==> src/rtl/mmio_uart_tx.sv <==
// mmio_uart_tx: memory-mapped 8N1 UART transmitter on the ME-stage data bus.
// Stores to TXDATA queue bytes in a small circular FIFO; loads from STATUS poll it.
// A one-process FSM drains the FIFO onto TxD, LSB first, with a registered line output.
module mmio_uart_tx #(
    parameter logic [31:0] BASE_ADDR    = 32'h1001_0040,
    parameter int          CLKS_PER_BIT = 434,
    parameter int          FIFO_DEPTH   = 4
) (
    input  logic        clk,
    input  logic        reset,
    input  logic [31:0] Address,
    input  logic [31:0] WriteData,
    input  logic        MemWrite,
    input  logic        MemRead,
    output logic [31:0] ReadData,
    output logic        Hit,
    output logic        TxD,
    output logic        Busy
);

    // Pointer width; pointers wrap naturally because the depth is a power of two.
    localparam int AW = $clog2(FIFO_DEPTH);
    // Baud counter width; it only ever needs to reach CLKS_PER_BIT-1.
    localparam int CW = $clog2(CLKS_PER_BIT);

    localparam logic [CW-1:0] BAUD_LAST = CW'(CLKS_PER_BIT - 1);
    localparam logic [AW:0]   DEPTH_C   = (AW + 1)'(FIFO_DEPTH);
    localparam logic [29:0]   TX_WORD   = BASE_ADDR[31:2];
    localparam logic [29:0]   ST_WORD   = BASE_ADDR[31:2] + 30'd1;

    typedef enum logic [1:0] {
        S_IDLE  = 2'd0,
        S_START = 2'd1,
        S_DATA  = 2'd2,
        S_STOP  = 2'd3
    } state_t;

    // FIFO storage and bookkeeping
    logic [7:0]    r_mem [FIFO_DEPTH];
    logic [AW-1:0] r_wptr;
    logic [AW-1:0] r_rptr;
    logic [AW:0]   r_count;
    logic          r_ovf;

    // Transmitter state
    state_t        r_state;
    logic [CW-1:0] r_baud;
    logic [2:0]    r_bit;
    logic [7:0]    r_shift;
    logic          r_txd;

    // Decode and handshake wires
    logic          w_sel_tx;
    logic          w_sel_st;
    logic          w_full;
    logic          w_empty;
    logic          w_pop;
    logic          w_wr_tx;
    logic          w_push;
    logic          w_ovf_set;
    logic          w_ovf_clr;
    logic          w_baud_last;
    logic [4:0]    w_count_ext;
    logic [31:0]   w_status;
    logic          w_unused;

    // Word decode: byte offset within the word is don't-care.
    assign w_sel_tx = (Address[31:2] == TX_WORD);
    assign w_sel_st = (Address[31:2] == ST_WORD);
    assign Hit      = w_sel_tx | w_sel_st;

    assign w_full  = (r_count == DEPTH_C);
    assign w_empty = (r_count == '0);

    // The FSM takes the head only while idle, so a pop frees a slot in the same edge.
    assign w_pop     = (r_state == S_IDLE) && !w_empty;
    assign w_wr_tx   = MemWrite && w_sel_tx;
    assign w_push    = w_wr_tx && (!w_full || w_pop);
    assign w_ovf_set = w_wr_tx && !w_push;
    assign w_ovf_clr = MemWrite && w_sel_st && WriteData[3];

    assign w_baud_last = (r_baud == BAUD_LAST);

    // The count field is four bits wide; deeper FIFOs only report the low bits.
    assign w_count_ext = 5'(r_count);
    assign w_status    = {24'b0, w_count_ext[3:0], r_ovf, (r_state != S_IDLE), w_empty, w_full};

    assign TxD  = r_txd;
    assign Busy = (r_state != S_IDLE) || !w_empty;

    // Bits that are intentionally not looked at.
    assign w_unused = ^{Address[1:0], WriteData[31:8], w_count_ext[4]};

    // Combinational load path, same timing as a data-memory read.
    always_comb begin
        ReadData = 32'b0;
        if (MemRead && w_sel_st) begin
            ReadData = w_status;
        end
    end

    // FIFO payload; the pointers/count carry the emptied-on-reset state.
    always_ff @(posedge clk) begin
        if (w_push) begin
            r_mem[r_wptr] <= WriteData[7:0];
        end
    end

    // FIFO pointers, occupancy and the sticky overflow flag.
    always_ff @(posedge clk or negedge reset) begin
        if (!reset) begin
            r_wptr  <= '0;
            r_rptr  <= '0;
            r_count <= '0;
            r_ovf   <= 1'b0;
        end else begin
            if (w_push) begin
                r_wptr <= r_wptr + 1'b1;
            end
            if (w_pop) begin
                r_rptr <= r_rptr + 1'b1;
            end
            case ({w_push, w_pop})
                2'b10:   r_count <= r_count + 1'b1;
                2'b01:   r_count <= r_count - 1'b1;
                default: r_count <= r_count;
            endcase
            // A drop in the same cycle as a clear leaves the flag set.
            if (w_ovf_set) begin
                r_ovf <= 1'b1;
            end else if (w_ovf_clr) begin
                r_ovf <= 1'b0;
            end
        end
    end

    // Serial framing FSM: start bit, eight data bits LSB first, stop bit.
    always_ff @(posedge clk or negedge reset) begin
        if (!reset) begin
            r_state <= S_IDLE;
            r_baud  <= '0;
            r_bit   <= 3'd0;
            r_shift <= 8'd0;
            r_txd   <= 1'b1;
        end else begin
            case (r_state)
                S_IDLE: begin
                    r_txd  <= 1'b1;
                    r_baud <= '0;
                    r_bit  <= 3'd0;
                    if (w_pop) begin
                        r_shift <= r_mem[r_rptr];
                        r_state <= S_START;
                        r_txd   <= 1'b0;
                    end
                end
                S_START: begin
                    if (w_baud_last) begin
                        r_baud  <= '0;
                        r_state <= S_DATA;
                        r_txd   <= r_shift[0];
                    end else begin
                        r_baud <= r_baud + 1'b1;
                    end
                end
                S_DATA: begin
                    if (w_baud_last) begin
                        r_baud <= '0;
                        if (r_bit == 3'd7) begin
                            r_state <= S_STOP;
                            r_txd   <= 1'b1;
                        end else begin
                            // Next bit is shift[1] now, shift[0] after the shift lands.
                            r_bit   <= r_bit + 3'd1;
                            r_shift <= {1'b0, r_shift[7:1]};
                            r_txd   <= r_shift[1];
                        end
                    end else begin
                        r_baud <= r_baud + 1'b1;
                    end
                end
                S_STOP: begin
                    if (w_baud_last) begin
                        r_baud  <= '0;
                        r_state <= S_IDLE;
                        r_txd   <= 1'b1;
                    end else begin
                        r_baud <= r_baud + 1'b1;
                    end
                end
                default: begin
                    r_state <= S_IDLE;
                    r_txd   <= 1'b1;
                end
            endcase
        end
    end

endmodule

==> config.mk <==
export PLATFORM = ihp-sg13g2
export DESIGN_NAME = mmio_uart_tx
export DESIGN_NICKNAME = d
export VERILOG_FILES = /design/src/rtl/mmio_uart_tx.sv
export SDC_FILE = /design/constraint.sdc
export NUM_CORES = 1
export LEC_CHECK = 0
export BUFFER_PORTS_ARGS = -buffer_cell sg13g2_buf_2
export CORE_MARGIN = 22
export CORE_UTILIZATION = 45
export CTS_CLUSTER_SIZE = 5
export DETAILED_ROUTE_END_ITERATION = 10
export GPL_TIMING_DRIVEN = 0
export PLACE_DENSITY = 0.71
export REMOVE_ABC_BUFFERS = 1
export SYNTH_ARGS = -nofsm -noshare
export SYNTH_HDL_FRONTEND = slang
export SYNTH_SLANG_ARGS = --single-unit
==> constraint.sdc <==
create_clock -name clk -period 1.4 [get_ports clk]
set_input_delay 0.14 -clock clk [delete_from_list [all_inputs] [get_ports clk]]
set_output_delay 0.14 -clock clk [all_outputs]
set_load 0.05 [all_outputs]
# Word-level counts from Yosys, hierarchy flattened

Memory sizes are Yosys's and may differ from the RTL's.
Index checks and enable logic that the tools add are counted.

Memories: 1
Bits in latches: 0
Bits in registers: 31
Input bits: 68
RAM bits: 32
Logic and storage cells: 83
Output and inout port bits: 35
Bits in read-only memories: 0

Muxes and demuxes: 27
Reduce and logical (&&, ||, !) cells: 23
Multipliers: 0
$add $sub $neg: 6
Bitwise operators: 1
Shift-type cells: 0
Div/mod/pow operators: 0
Equal/unequal tests: 16
Order comparisons: 0

Memories:

| name  | depth | width | read ports | clocked after Yosys merged registers in | write ports | RTL line | RTL |
|---|---|---|---|---|---|---|---|
| r_mem | 4     | 8     | 1          | 0                                       | 1           | 39       | `logic [7:0] r_mem [FIFO_DEPTH];` |

Operator list:

| operator               | count |
|---|---|
| $eq A30 B27 Y1 const B | 2 |
| $mux W8                | 3 |
| $pmux W9 S2            | 1 |
| $pmux W8 S2            | 1 |
| $ne A2 B2 Y1 const B   | 6 |
| $pmux W3 S2            | 2 |
| $mux W2                | 5 |
| $add A9 B1 Y9 const B  | 1 |
| $eq A9 B9 Y1 const B   | 1 |
| $mux W1                | 9 |
| $mux W9                | 1 |
| $pmux W2 S4            | 1 |
| $reduce_bool A2 Y1     | 4 |
| $logic_and A1 B1 Y1    | 7 |
| $mux W7                | 1 |
| $add A3 B1 Y3 const B  | 2 |
| $eq A2 B2 Y1 const B   | 3 |
| $eq A3 B3 Y1 const B   | 2 |
| $mux W3                | 2 |
| $reduce_and A3 Y1      | 2 |
| $reduce_and A5 Y1      | 1 |
| $add A2 B1 Y2 const B  | 2 |
| $eq A2 B1 Y1 const B   | 2 |
| $pmux W1 S4            | 1 |
| other kinds (8)        | 11 |

# Longest topological paths before layout

Gate-level depths: netlist of the first run.

Depth after elaboration: 8
Gate-level depth with buffers: 7
Gate-level depth less buffers: 5

# Worst setup path before layout of the first run

OpenSTA, ideal clock, no wires.

Path kind: in2out
Start point: input Address[21]
End point: output ReadData[2]
Cell stages on the path: 6
Setup slack: -0.451 ns
Data required time: 1.260 ns
Arrival: 1.711 ns
Path through: nor4_2 nand4_1 nor3_1 and3_1 buf_2 and2_1

Cells in the longest elaborated chain, start to end: 3

Ends and longest elaborated chain:

| element             | RTL line | RTL |
|---|---|---|
| from (decl)         | 11       | `input logic [31:0] Address,` |
| $eq A30 B27 Y1      | 69       | `assign w_sel_st = (Address[31:2] == ST_WORD);` |
| $logic_and A1 B1 Y1 | 97       | `if (MemRead && w_sel_st) begin` |
| $mux W7             | 97       |  |
| to (decl)           | 15       | `output logic [31:0] ReadData,` |

No other way between the ends.

# Final worst setup path of the first run

Start point: register r_count[0]
End point: memory r_mem[3][0]

Cells in the longest elaborated chain, start to end: 7
Elaborated cells on any way between the ends: 9
Those cells by class: eq/ne: 1; mux: 2; reduce/logical: 6

Ends and longest elaborated chain:

| element                           | RTL line | RTL |
|---|---|---|
| from (decl)                       | 42       | `logic [AW:0] r_count;` |
| from (signal assigned)            | 124      | `2'b10: r_count <= r_count + 1'b1;` |
| from (signal assigned)            | 125      | `2'b01: r_count <= r_count - 1'b1;` |
| from (signal assigned)            | 126      | `default: r_count <= r_count;` |
| $logic_not A3 Y1                  | 73       | `assign w_empty = (r_count == '0);` |
| $logic_not A1 Y1                  | 76       | `assign w_pop = (r_state == S_IDLE) && !w_empty;` |
| $logic_and A1 B1 Y1               | 76       |  |
| $logic_or A1 B1 Y1 (*)            | 78       | `assign w_push = w_wr_tx && (!w_full \|\| w_pop);` |
| $logic_and A1 B1 Y1 (*)           | 78       |  |
| $mux W1 (*)                       | 104      | `if (w_push) begin` |
| $mux W1 (implied by the code) (*) | 105      | `r_mem[r_wptr] <= WriteData[7:0];` |
| to (decl)                         | 39       |  |

Mark *: on every way between the ends. The rest lies on a longest branch, timed or not.

==> results of run 1 <==
routing by layer:
metal	wire length, microns	vias to the layer above	track usage [%]	share of wire [%]
Metal5	0	-	0	0
Metal4	55	0	0	0.52
Metal3	4140	28	8.45	39
Metal2	6360	1050	16.1	60
Metal1	-	1218	-	-
stage by stage:
step	TNS, ns	hold slack, ns	cells	cell area (sq um)	setup slack [ns]
floorplan	-5.46	0.219	307	5990	-0.438
global placement	-17.70	0.292	358	6450	-0.659
detailed placement	-19.94	0.294	368	6520	-0.701
CTS	0	0.00942	396	7060	0.0106
global route	-0.0305	0.000764	402	7190	-0.0164
finish	0	0.0260	402	7190	0.0829
critical path, cell delays in order, from the launching register on:
cell and delay (ns):
dfrbpq_1 0.18, buf_2 0.13, nand2b_1 0.11, nor3_1 0.09, nor4_2 0.22, and3_2 0.20, buf_8 0.10, mux2_1 0.16
power by group through the flow:
stage          clock, mW  sequential, mW  combinational, mW
3_5_place_dp           0            2.42              0.139
6_report            1.34            2.40              0.155
3_3_place_gp           0            2.42              0.136
4_1_cts             1.37            2.40              0.143
5_1_grt             1.44            2.40              0.167
2_1_floorplan          0            2.43             0.0790
kinds of logic (layout without fill, tap and decap cells):
| family | count (synthesis) | count (layout) | share of synthesized area, % |
|---|---|---|---|
| XOR/XNOR | 14 | 14 | 3.44 |
| buffers and inverters | 47 | 103 | 6.08 |
| AND/OR/NAND/NOR | 93 | 93 | 15.3 |
| AO/OA/AOI/OAI | 16 | 16 | 2.76 |
| other | 2 | 57 | 0.246 |
| multiplexers | 56 | 56 | 19.9 |
| flip-flops | 63 | 63 | 52.3 |
worst min-delay path by stage:
| stage | start | to | slack [ns] | depth (start not counted) |
|---|---|---|---|---|
| floorplan | Address[2] | r_ovf | 0.22 | 1 |
| global placement | r_ovf | r_ovf | 0.29 | 2 |
| detailed placement | TxD | TxD | 0.29 | 2 |
| CTS | WriteData[7] | r_mem[3][7] | 0.009 | 2 |
| global route | WriteData[5] | r_mem[2][5] | 0.0008 | 2 |
| finish | WriteData[5] | r_mem[3][5] | 0.03 | 2 |
cell type report:
cell class	count	share of cell area [%]
timing repair buffer	77	10.7
clock buffer	17	5.45
inverter	8	0.606
clock inverter	1	0.0757
sequential	63	42.9
multi-input combinational	179	34.4
tie	57	5.76
repair_timing:
item,in CTS,in global routing
endpoints found under the hold margin,1,8
hold buffers,2,3
setup buffers,8,3
endpoints found under the setup margin,40,27
pin swaps,5,5
resized for setup,4,6
state kept, by name, summed over array words and instances, names as in the netlist:
signal   cells
r_count      3
r_state      2
TxD          1
r_shift      8
r_bit        3
r_mem       32
r_wptr       2
r_ovf        1
r_baud       9
r_rptr       2
cells in the final DEF (no fill, tap or decap), types with 5 or more instances in the layout:
cell type,n
buf_4,6
nor4_2,6
buf_8,18
and2_1,13
a21oi_1,9
buf_2,54
xor2_1,6
mux2_1,48
buf_1,11
tielo,25
nand2_1,10
tiehi,32
dlygate4sd3_1,5
nand3_1,7
nor2_1,22
inv_1,9
xnor2_1,8
mux4_1,8
nand4_1,7
dfrbpq_1,63
nor3_1,6
cells in the mapped netlist (8+ instances only):
cell type	count
dfrbpq_1	63
mux2_1	48
buf_1	33
nor2_1	23
and2_1	13
nand2_1	10
a21oi_1	9
inv_1	8
mux4_1	8
nor3_1	8
xnor2_1	8
==> qor.json, run 1 <==
{
  "worst_pin_slew": {"value": 0.371, "unit": "ns"},
  "drt_first_pass_iters": {"value": 4},
  "ys.flop_type": {"value": "dfrbpq_1"},
  "finClkSkew": {"value": 0.00374, "unit": "ns"},
  "floorplan.initialDensity": {"value": 45.6, "unit": "%"},
  "dp_hpwl": {"value": 8050, "unit": "microns"},
  "floorplan.die_area": {"value": 0.0251, "unit": "sq mm"},
  "grt_start_max_net_pins": {"value": 17},
  "final-max-slew-violation-count": {"value": 0},
  "final_period_minus_worst_setup_slack": {"value": 1.32, "unit": "ns"},
  "yosysWarnings": {"value": 1},
  "failed_checks": {"value": "fanout limit"},
  "p_sw_share": {"value": 15.3, "unit": "%"},
  "combPwrFrac": {"value": 4.0, "unit": "%"},
  "seqPwrFrac": {"value": 61.6, "unit": "%"},
  "clock_latency": {"value": 0.33, "unit": "ns"},
  "cts_sinks": {"value": 63},
  "final_setup_fails": {"value": 0},
  "netlist.top_cell.by_area": {"value": "dfrbpq_1"},
  "cellLeakagePower": {"value": 408, "unit": "nW"},
  "critPathMaxFanout": {"value": 8},
  "syn_area_per_cell": {"value": 20.3, "unit": "sq um"},
  "fmaxAchievable": {"value": 0.759, "unit": "GHz"},
  "synth_seq_area_share": {"value": 52.3, "unit": "%"},
  "fin_nets": {"value": 471},
  "cp_data_arrival_time": {"value": 1.53, "unit": "ns"},
  "via_per_inst": {"value": 5.71},
  "period_share": {"value": 94.1, "unit": "%"},
  "cap_viol_max_count": {"value": 0},
  "timing.max_slew.rel_slack": {"value": 85.2, "unit": "%"},
  "placement.io_buffers": {"value": 51},
  "synthesis.area": {"value": 0.00591, "unit": "sq mm"},
  "via_count": {"value": 2296},
  "worst-setup-path-type": {"value": "reg2reg"},
  "first_pass_grt_wire_length": {"value": 16500, "unit": "microns"},
  "startpoint_of_the_most_critical_register_to_register_path": {"value": "r_count[0]"},
  "share_of_layout_cells_above_drive_strength_1": {"value": 22.6, "unit": "%"},
  "r2r_setup_slack": {"value": 0.08, "unit": "ns"},
  "clock_tree.htree_level_count": {"value": 4},
  "cts_made_buffers": {"value": 17},
  "antenna_violating_nets_post_route": {"value": 0},
  "wl": {"value": 10600, "unit": "microns"},
  "syn_inst": {"value": 291},
  "critPathCaptureType": {"value": "register"},
  "nWellTaps": {"value": 0},
  "rr_worst_depth": {"value": 7},
  "crit-reg2reg-capture": {"value": "r_mem[3][0]"},
  "run_status": {"value": "finished with violations"},
  "gp_congestion": {"value": 0.558},
  "crit_start": {"value": "r_count[0]"},
  "area_growth": {"value": 21.7, "unit": "%"},
  "cts_tree": {"value": "done"},
  "overflow": {"value": 0},
  "core": {"value": 0.0130, "unit": "sq mm"},
  "hold_path.class": {"value": "in2reg"},
  "p_int": {"value": 3.30, "unit": "mW"},
  "fanout_violations": {"value": 1},
  "groute.usage.overall": {"value": 5.91, "unit": "%"},
  "placementRows": {"value": 30},
  "report.final.hold_viol_count": {"value": 0},
  "timing.critical_path.to": {"value": "r_mem[3][0]"},
  "finalPower": {"value": 3.90, "unit": "mW"},
  "postLayoutCoreUtil": {"value": 55.5, "unit": "%"},
  "critPathRequiredTime": {"value": 1.61, "unit": "ns"},
  "clockBufferDepth": {"value": 2},
  "cp-start-kind": {"value": "register"},
  "max-vdd-ir-drop": {"value": 3.82, "unit": "mV"},
  "yosys_cell_types": {"value": 32},
  "drc": {"value": 0},
  "netlist.area_leader.share": {"value": 52.3, "unit": "%"},
  "top_level_ports": {"value": 103},
  "synth.top_cells.by_area": {"value": "dfrbpq_1 (52%), mux2_1 (15%), mux4_1 (5.2%), buf_1 (4.1%), nor2_1 (2.8%)"},
  "powerDensity": {"value": 543, "unit": "mW/mm^2"},
  "share_clk_of_total_power": {"value": 34.5, "unit": "%"},
  "p_sw": {"value": 595, "unit": "uW"},
  "n_antenna_cell": {"value": 0},
  "chipWidth": {"value": 159, "unit": "microns"},
  "area_of_all_sequential_standard_cells": {"value": 0.00309, "unit": "sq mm"},
  "nFillCells": {"value": 676},
  "cts_root_cell": {"value": "buf_4"},
  "antenna_found_initial": {"value": 0},
  "postSynthRegisterBits": {"value": 63},
  "avgRoutedWirePerCell": {"value": 26.3, "unit": "microns"},
  "die-height": {"value": 159, "unit": "microns"},
  "multi_input_area": {"value": 0.00247, "unit": "sq mm"},
  "drt_iter0_markers": {"value": 132},
  "first_global_vias": {"value": 2427},
  "path_clk_slew": {"value": 0.03, "unit": "ns"}
}
Power figures use the tool's default switching activity.
==> inputs of run 2 (changes only) <==
--- a/config.mk
+++ b/config.mk
@@ -7,11 +7,11 @@
 export LEC_CHECK = 0
 export BUFFER_PORTS_ARGS = -buffer_cell sg13g2_buf_2
 export CORE_MARGIN = 22
-export CORE_UTILIZATION = 45
+export CORE_UTILIZATION = 53
 export CTS_CLUSTER_SIZE = 5
 export DETAILED_ROUTE_END_ITERATION = 10
 export GPL_TIMING_DRIVEN = 0
-export PLACE_DENSITY = 0.71
+export PLACE_DENSITY = 0.82
 export REMOVE_ABC_BUFFERS = 1
 export SYNTH_ARGS = -nofsm -noshare
 export SYNTH_HDL_FRONTEND = slang
==> run 2 against run 1 <==
Effect of this change:
- the flow still finishes with violations (fanout limit)
- first-iteration DRC count decreased by 32%
- clock power barely moved
- wire length down 1.3%
- sequential cell count is the same
- combinational power about the same
- critical endpoint is now r_mem[3][6]
- via count decreased by 0.22%
- worst hold slack got worse by 0.0013 ns
- die area fell by 11%
- sequential power about the same
- global-route usage up 0.77 points
==> qor.json, run 2 (same netlist as run 1, synthesis figures left out) <==
{
  "via_per_inst": {"value": 5.67, "change": "-0.71%"},
  "cp_cell_sequence": {"value": "dlygate4sd3_1, buf_2, inv_1, nand4_1, nor4_2, and3_2, mux2_1"},
  "timing.max_slew.rel_slack": {"value": 85.5, "unit": "%", "change": "+0.30 points"},
  "fmaxAchievable": {"value": 0.757, "unit": "GHz", "change": "-0.25%"},
  "r2r_setup_slack": {"value": 0.11, "unit": "ns", "change": "+0.03 ns"},
  "cellLeakagePower": {"value": 267, "unit": "nW", "change": "-35%"},
  "grt_most_used_layer": {"value": "Metal2"},
  "fanout_violations": {"value": 1, "change": "unchanged"},
  "worst_pin_slew": {"value": 0.363, "unit": "ns", "change": "-0.00751 ns"},
  "setup_tns": {"value": 0, "unit": "ns", "change": "unchanged"},
  "worst-setup-path-type": {"value": "in2reg"},
  "chipWidth": {"value": 150, "unit": "microns", "change": "-5.7%"},
  "first_global_vias": {"value": 2401, "change": "-1.1%"},
  "final-max-slew-violation-count": {"value": 0, "change": "unchanged"},
  "via_count": {"value": 2291, "change": "-0.22%"},
  "cp-start-kind": {"value": "primary input"},
  "postLayoutCoreUtil": {"value": 66.8, "unit": "%", "change": "+11 points"},
  "grt_util_metal4": {"value": 0.210, "unit": "%", "change": "+0.21 points"},
  "report.final.hold_viol_count": {"value": 0, "change": "unchanged"},
  "floorplan.die_area": {"value": 0.0224, "unit": "sq mm", "change": "-11%"},
  "die-height": {"value": 150, "unit": "microns", "change": "-5.7%"},
  "clock_tree.htree_level_count": {"value": 4, "change": "unchanged"},
  "hold_start": {"value": "WriteData[7]"},
  "cts_sinks": {"value": 63, "change": "unchanged"},
  "top_level_ports": {"value": 103, "change": "unchanged"},
  "groute.usage.overall": {"value": 6.68, "unit": "%", "change": "+0.77 points"},
  "path_clk_slew": {"value": 0.03, "unit": "ns", "change": "about the same"},
  "gr-usage-metal2": {"value": 17.6, "unit": "%", "change": "+1.5 points"},
  "placement.io_buffers": {"value": 51, "change": "unchanged"},
  "period_share": {"value": 94.3, "unit": "%", "change": "+0.23 points"},
  "timing.critical_path.to": {"value": "r_mem[3][6]"},
  "floorplan.initialDensity": {"value": 55.0, "unit": "%", "change": "+9.5 points"},
  "antenna_violating_nets_post_route": {"value": 0, "change": "unchanged"},
  "wl": {"value": 10400, "unit": "microns", "change": "-1.3%"},
  "critical-path-slowest-cell": {"value": "dlygate4sd3_1"},
  "rr_worst_depth": {"value": 5, "change": "-2"},
  "cp_data_arrival_time": {"value": 1.53, "unit": "ns", "change": "about the same"},
  "area_growth": {"value": 21.4, "unit": "%"},
  "crit-reg2reg-capture": {"value": "r_mem[3][6]"},
  "overflow": {"value": 0, "change": "unchanged"},
  "max-vdd-ir-drop": {"value": 3.33, "unit": "mV", "change": "-13%"},
  "path_depth": {"value": 7, "change": "unchanged"},
  "run_status": {"value": "finished with violations"},
  "worst-path-buf-inv": {"value": 3, "change": "+1"},
  "grt_start_max_net_pins": {"value": 17, "change": "unchanged"},
  "layout.cells.most_common_list": {"value": "dfrbpq_1 (63), buf_2 (55), mux2_1 (48)"},
  "antenna_found_initial": {"value": 0, "change": "unchanged"},
  "cap_viol_max_count": {"value": 0, "change": "unchanged"},
  "critPathRequiredTime": {"value": 1.61, "unit": "ns", "change": "about the same"},
  "clock_latency": {"value": 0.33, "unit": "ns", "change": "about the same"},
  "drt_iter0_markers": {"value": 90, "change": "-32%"},
  "finalPower": {"value": 3.89, "unit": "mW", "change": "-0.34%"},
  "drc": {"value": 0, "change": "unchanged"},
  "clockBufferDepth": {"value": 2, "change": "unchanged"},
  "fin_nets": {"value": 473, "change": "+0.42%"},
  "dp_hpwl": {"value": 7990, "unit": "microns", "change": "-0.80%"},
  "first_pass_grt_wire_length": {"value": 16100, "unit": "microns", "change": "-2.5%"},
  "largest_register": {"value": "r_mem"},
  "drt_first_pass_iters": {"value": 4, "change": "unchanged"},
  "avgRoutedWirePerCell": {"value": 25.8, "unit": "microns", "change": "-1.8%"},
  "finClkSkew": {"value": 0.00313, "unit": "ns", "change": "-0.000610 ns"},
  "largest_register_ffs": {"value": 32, "change": "unchanged"},
  "critPathCaptureType": {"value": "register"},
  "cts_made_buffers": {"value": 17, "change": "unchanged"},
  "cts_tree": {"value": "done"},
  "placementRows": {"value": 27, "change": "-10%"},
  "failed_checks": {"value": "fanout limit"},
  "worst_path_largest_cell_delay": {"value": 0.36, "unit": "ns", "change": "+0.14 ns"},
  "globalRoutemetal3Util": {"value": 9.89, "unit": "%", "change": "+1.4 points"},
  "nWellTaps": {"value": 0, "change": "unchanged"},
  "powerDensity": {"value": 542, "unit": "mW/mm^2", "change": "-0.11%"},
  "final_period_minus_worst_setup_slack": {"value": 1.32, "unit": "ns", "change": "+0.00324 ns"},
  "hold_path.class": {"value": "in2reg"},
  "startpoint_of_the_most_critical_register_to_register_path": {"value": "r_count[1]"},
  "final_setup_fails": {"value": 0, "change": "unchanged"},
  "layout.cells.most_common": {"value": "dfrbpq_1"},
  "share_of_layout_cells_above_drive_strength_1": {"value": 22.3, "unit": "%", "change": "-0.36 points"},
  "n_antenna_cell": {"value": 0, "change": "unchanged"},
  "cts_root_cell": {"value": "buf_4"},
  "holdWs": {"value": 0.0247, "unit": "ns", "change": "-0.00125 ns"},
  "critical-path-top-delay-family": {"value": "simple AND/OR/NAND/NOR gates"},
  "core": {"value": 0.0107, "unit": "sq mm", "change": "-17%"},
  "gp_congestion": {"value": 0.601, "change": "+7.7%"},
  "biggestRegsByFlops": {"value": "r_mem x32, r_baud x9, r_shift x8"},
  "crit_start": {"value": "Address[2]"},
  "critPathMaxFanout": {"value": 8, "change": "unchanged"}
}
==> run 2: cell types whose count changed in the layout (fill, tap and decap cells not counted) <==
cell           before  now
buf_4               6    5
buf_8              18   17
dlygate4sd3_1       5    4
buf_2              54   55
buf_1              11   15
==> run 2: what timing repair did <==
item / CTS / global route
setup endpoints to repair: 39 / 10
setup buffers: 7 / 6
gates resized for setup: 5 / 4
pin swaps: 5 / 4
hold endpoints to repair: 1 / 3
hold buffers: 1 / 3
==> run 2: per-stage QoR <==
stage / area [sq um] / setup slack, ns / std cells
after global placement: 6450 / -0.635 / 358
after detailed placement: 6530 / -0.700 / 369
after floorplan: 5990 / -0.438 / 307
after CTS: 7040 / 0.00240 / 395
after global routing: 7170 / -0.0310 / 404
final: 7170 / 0.0796 / 404
==> run 2: final cells by class <==
| class | instances | area [sq um] |
|---|---|---|
| Fill cell | 501 | 3560 |
| Sequential cell | 63 | 3090 |
| Multi-Input combinational cell | 179 | 2470 |
| Timing Repair Buffer | 79 | 755 |
| Tie cell | 57 | 414 |
| Clock buffer | 17 | 392 |
| Inverter | 8 | 43.5 |
| Clock inverter | 1 | 5.44 |
==> run 2: power by group <==
part           switching, mW  internal (mW)
sequential       0.000000287           2.40
combinational          0.115         0.0409
clock                  0.469          0.860
==> run 2: worst min path at each step <==
stage | slack [ns] | to | depth (start not counted)
floorplan | 0.22 | r_ovf | 1
global placement | 0.29 | r_ovf | 2
detailed placement | 0.30 | r_wptr[1] | 1
CTS | 0.007 | r_ovf | 3
global route | 0.001 | r_mem[1][0] | 2
finish | 0.02 | r_mem[2][7] | 2
==> run 2: per-layer routing <==
layer	part of all wire, %	vias up	routed length [microns]
Metal5	0	-	0
Metal4	2.0	0	205
Metal3	40	41	4180
Metal1	-	1219	-
Metal2	58	1031	6040
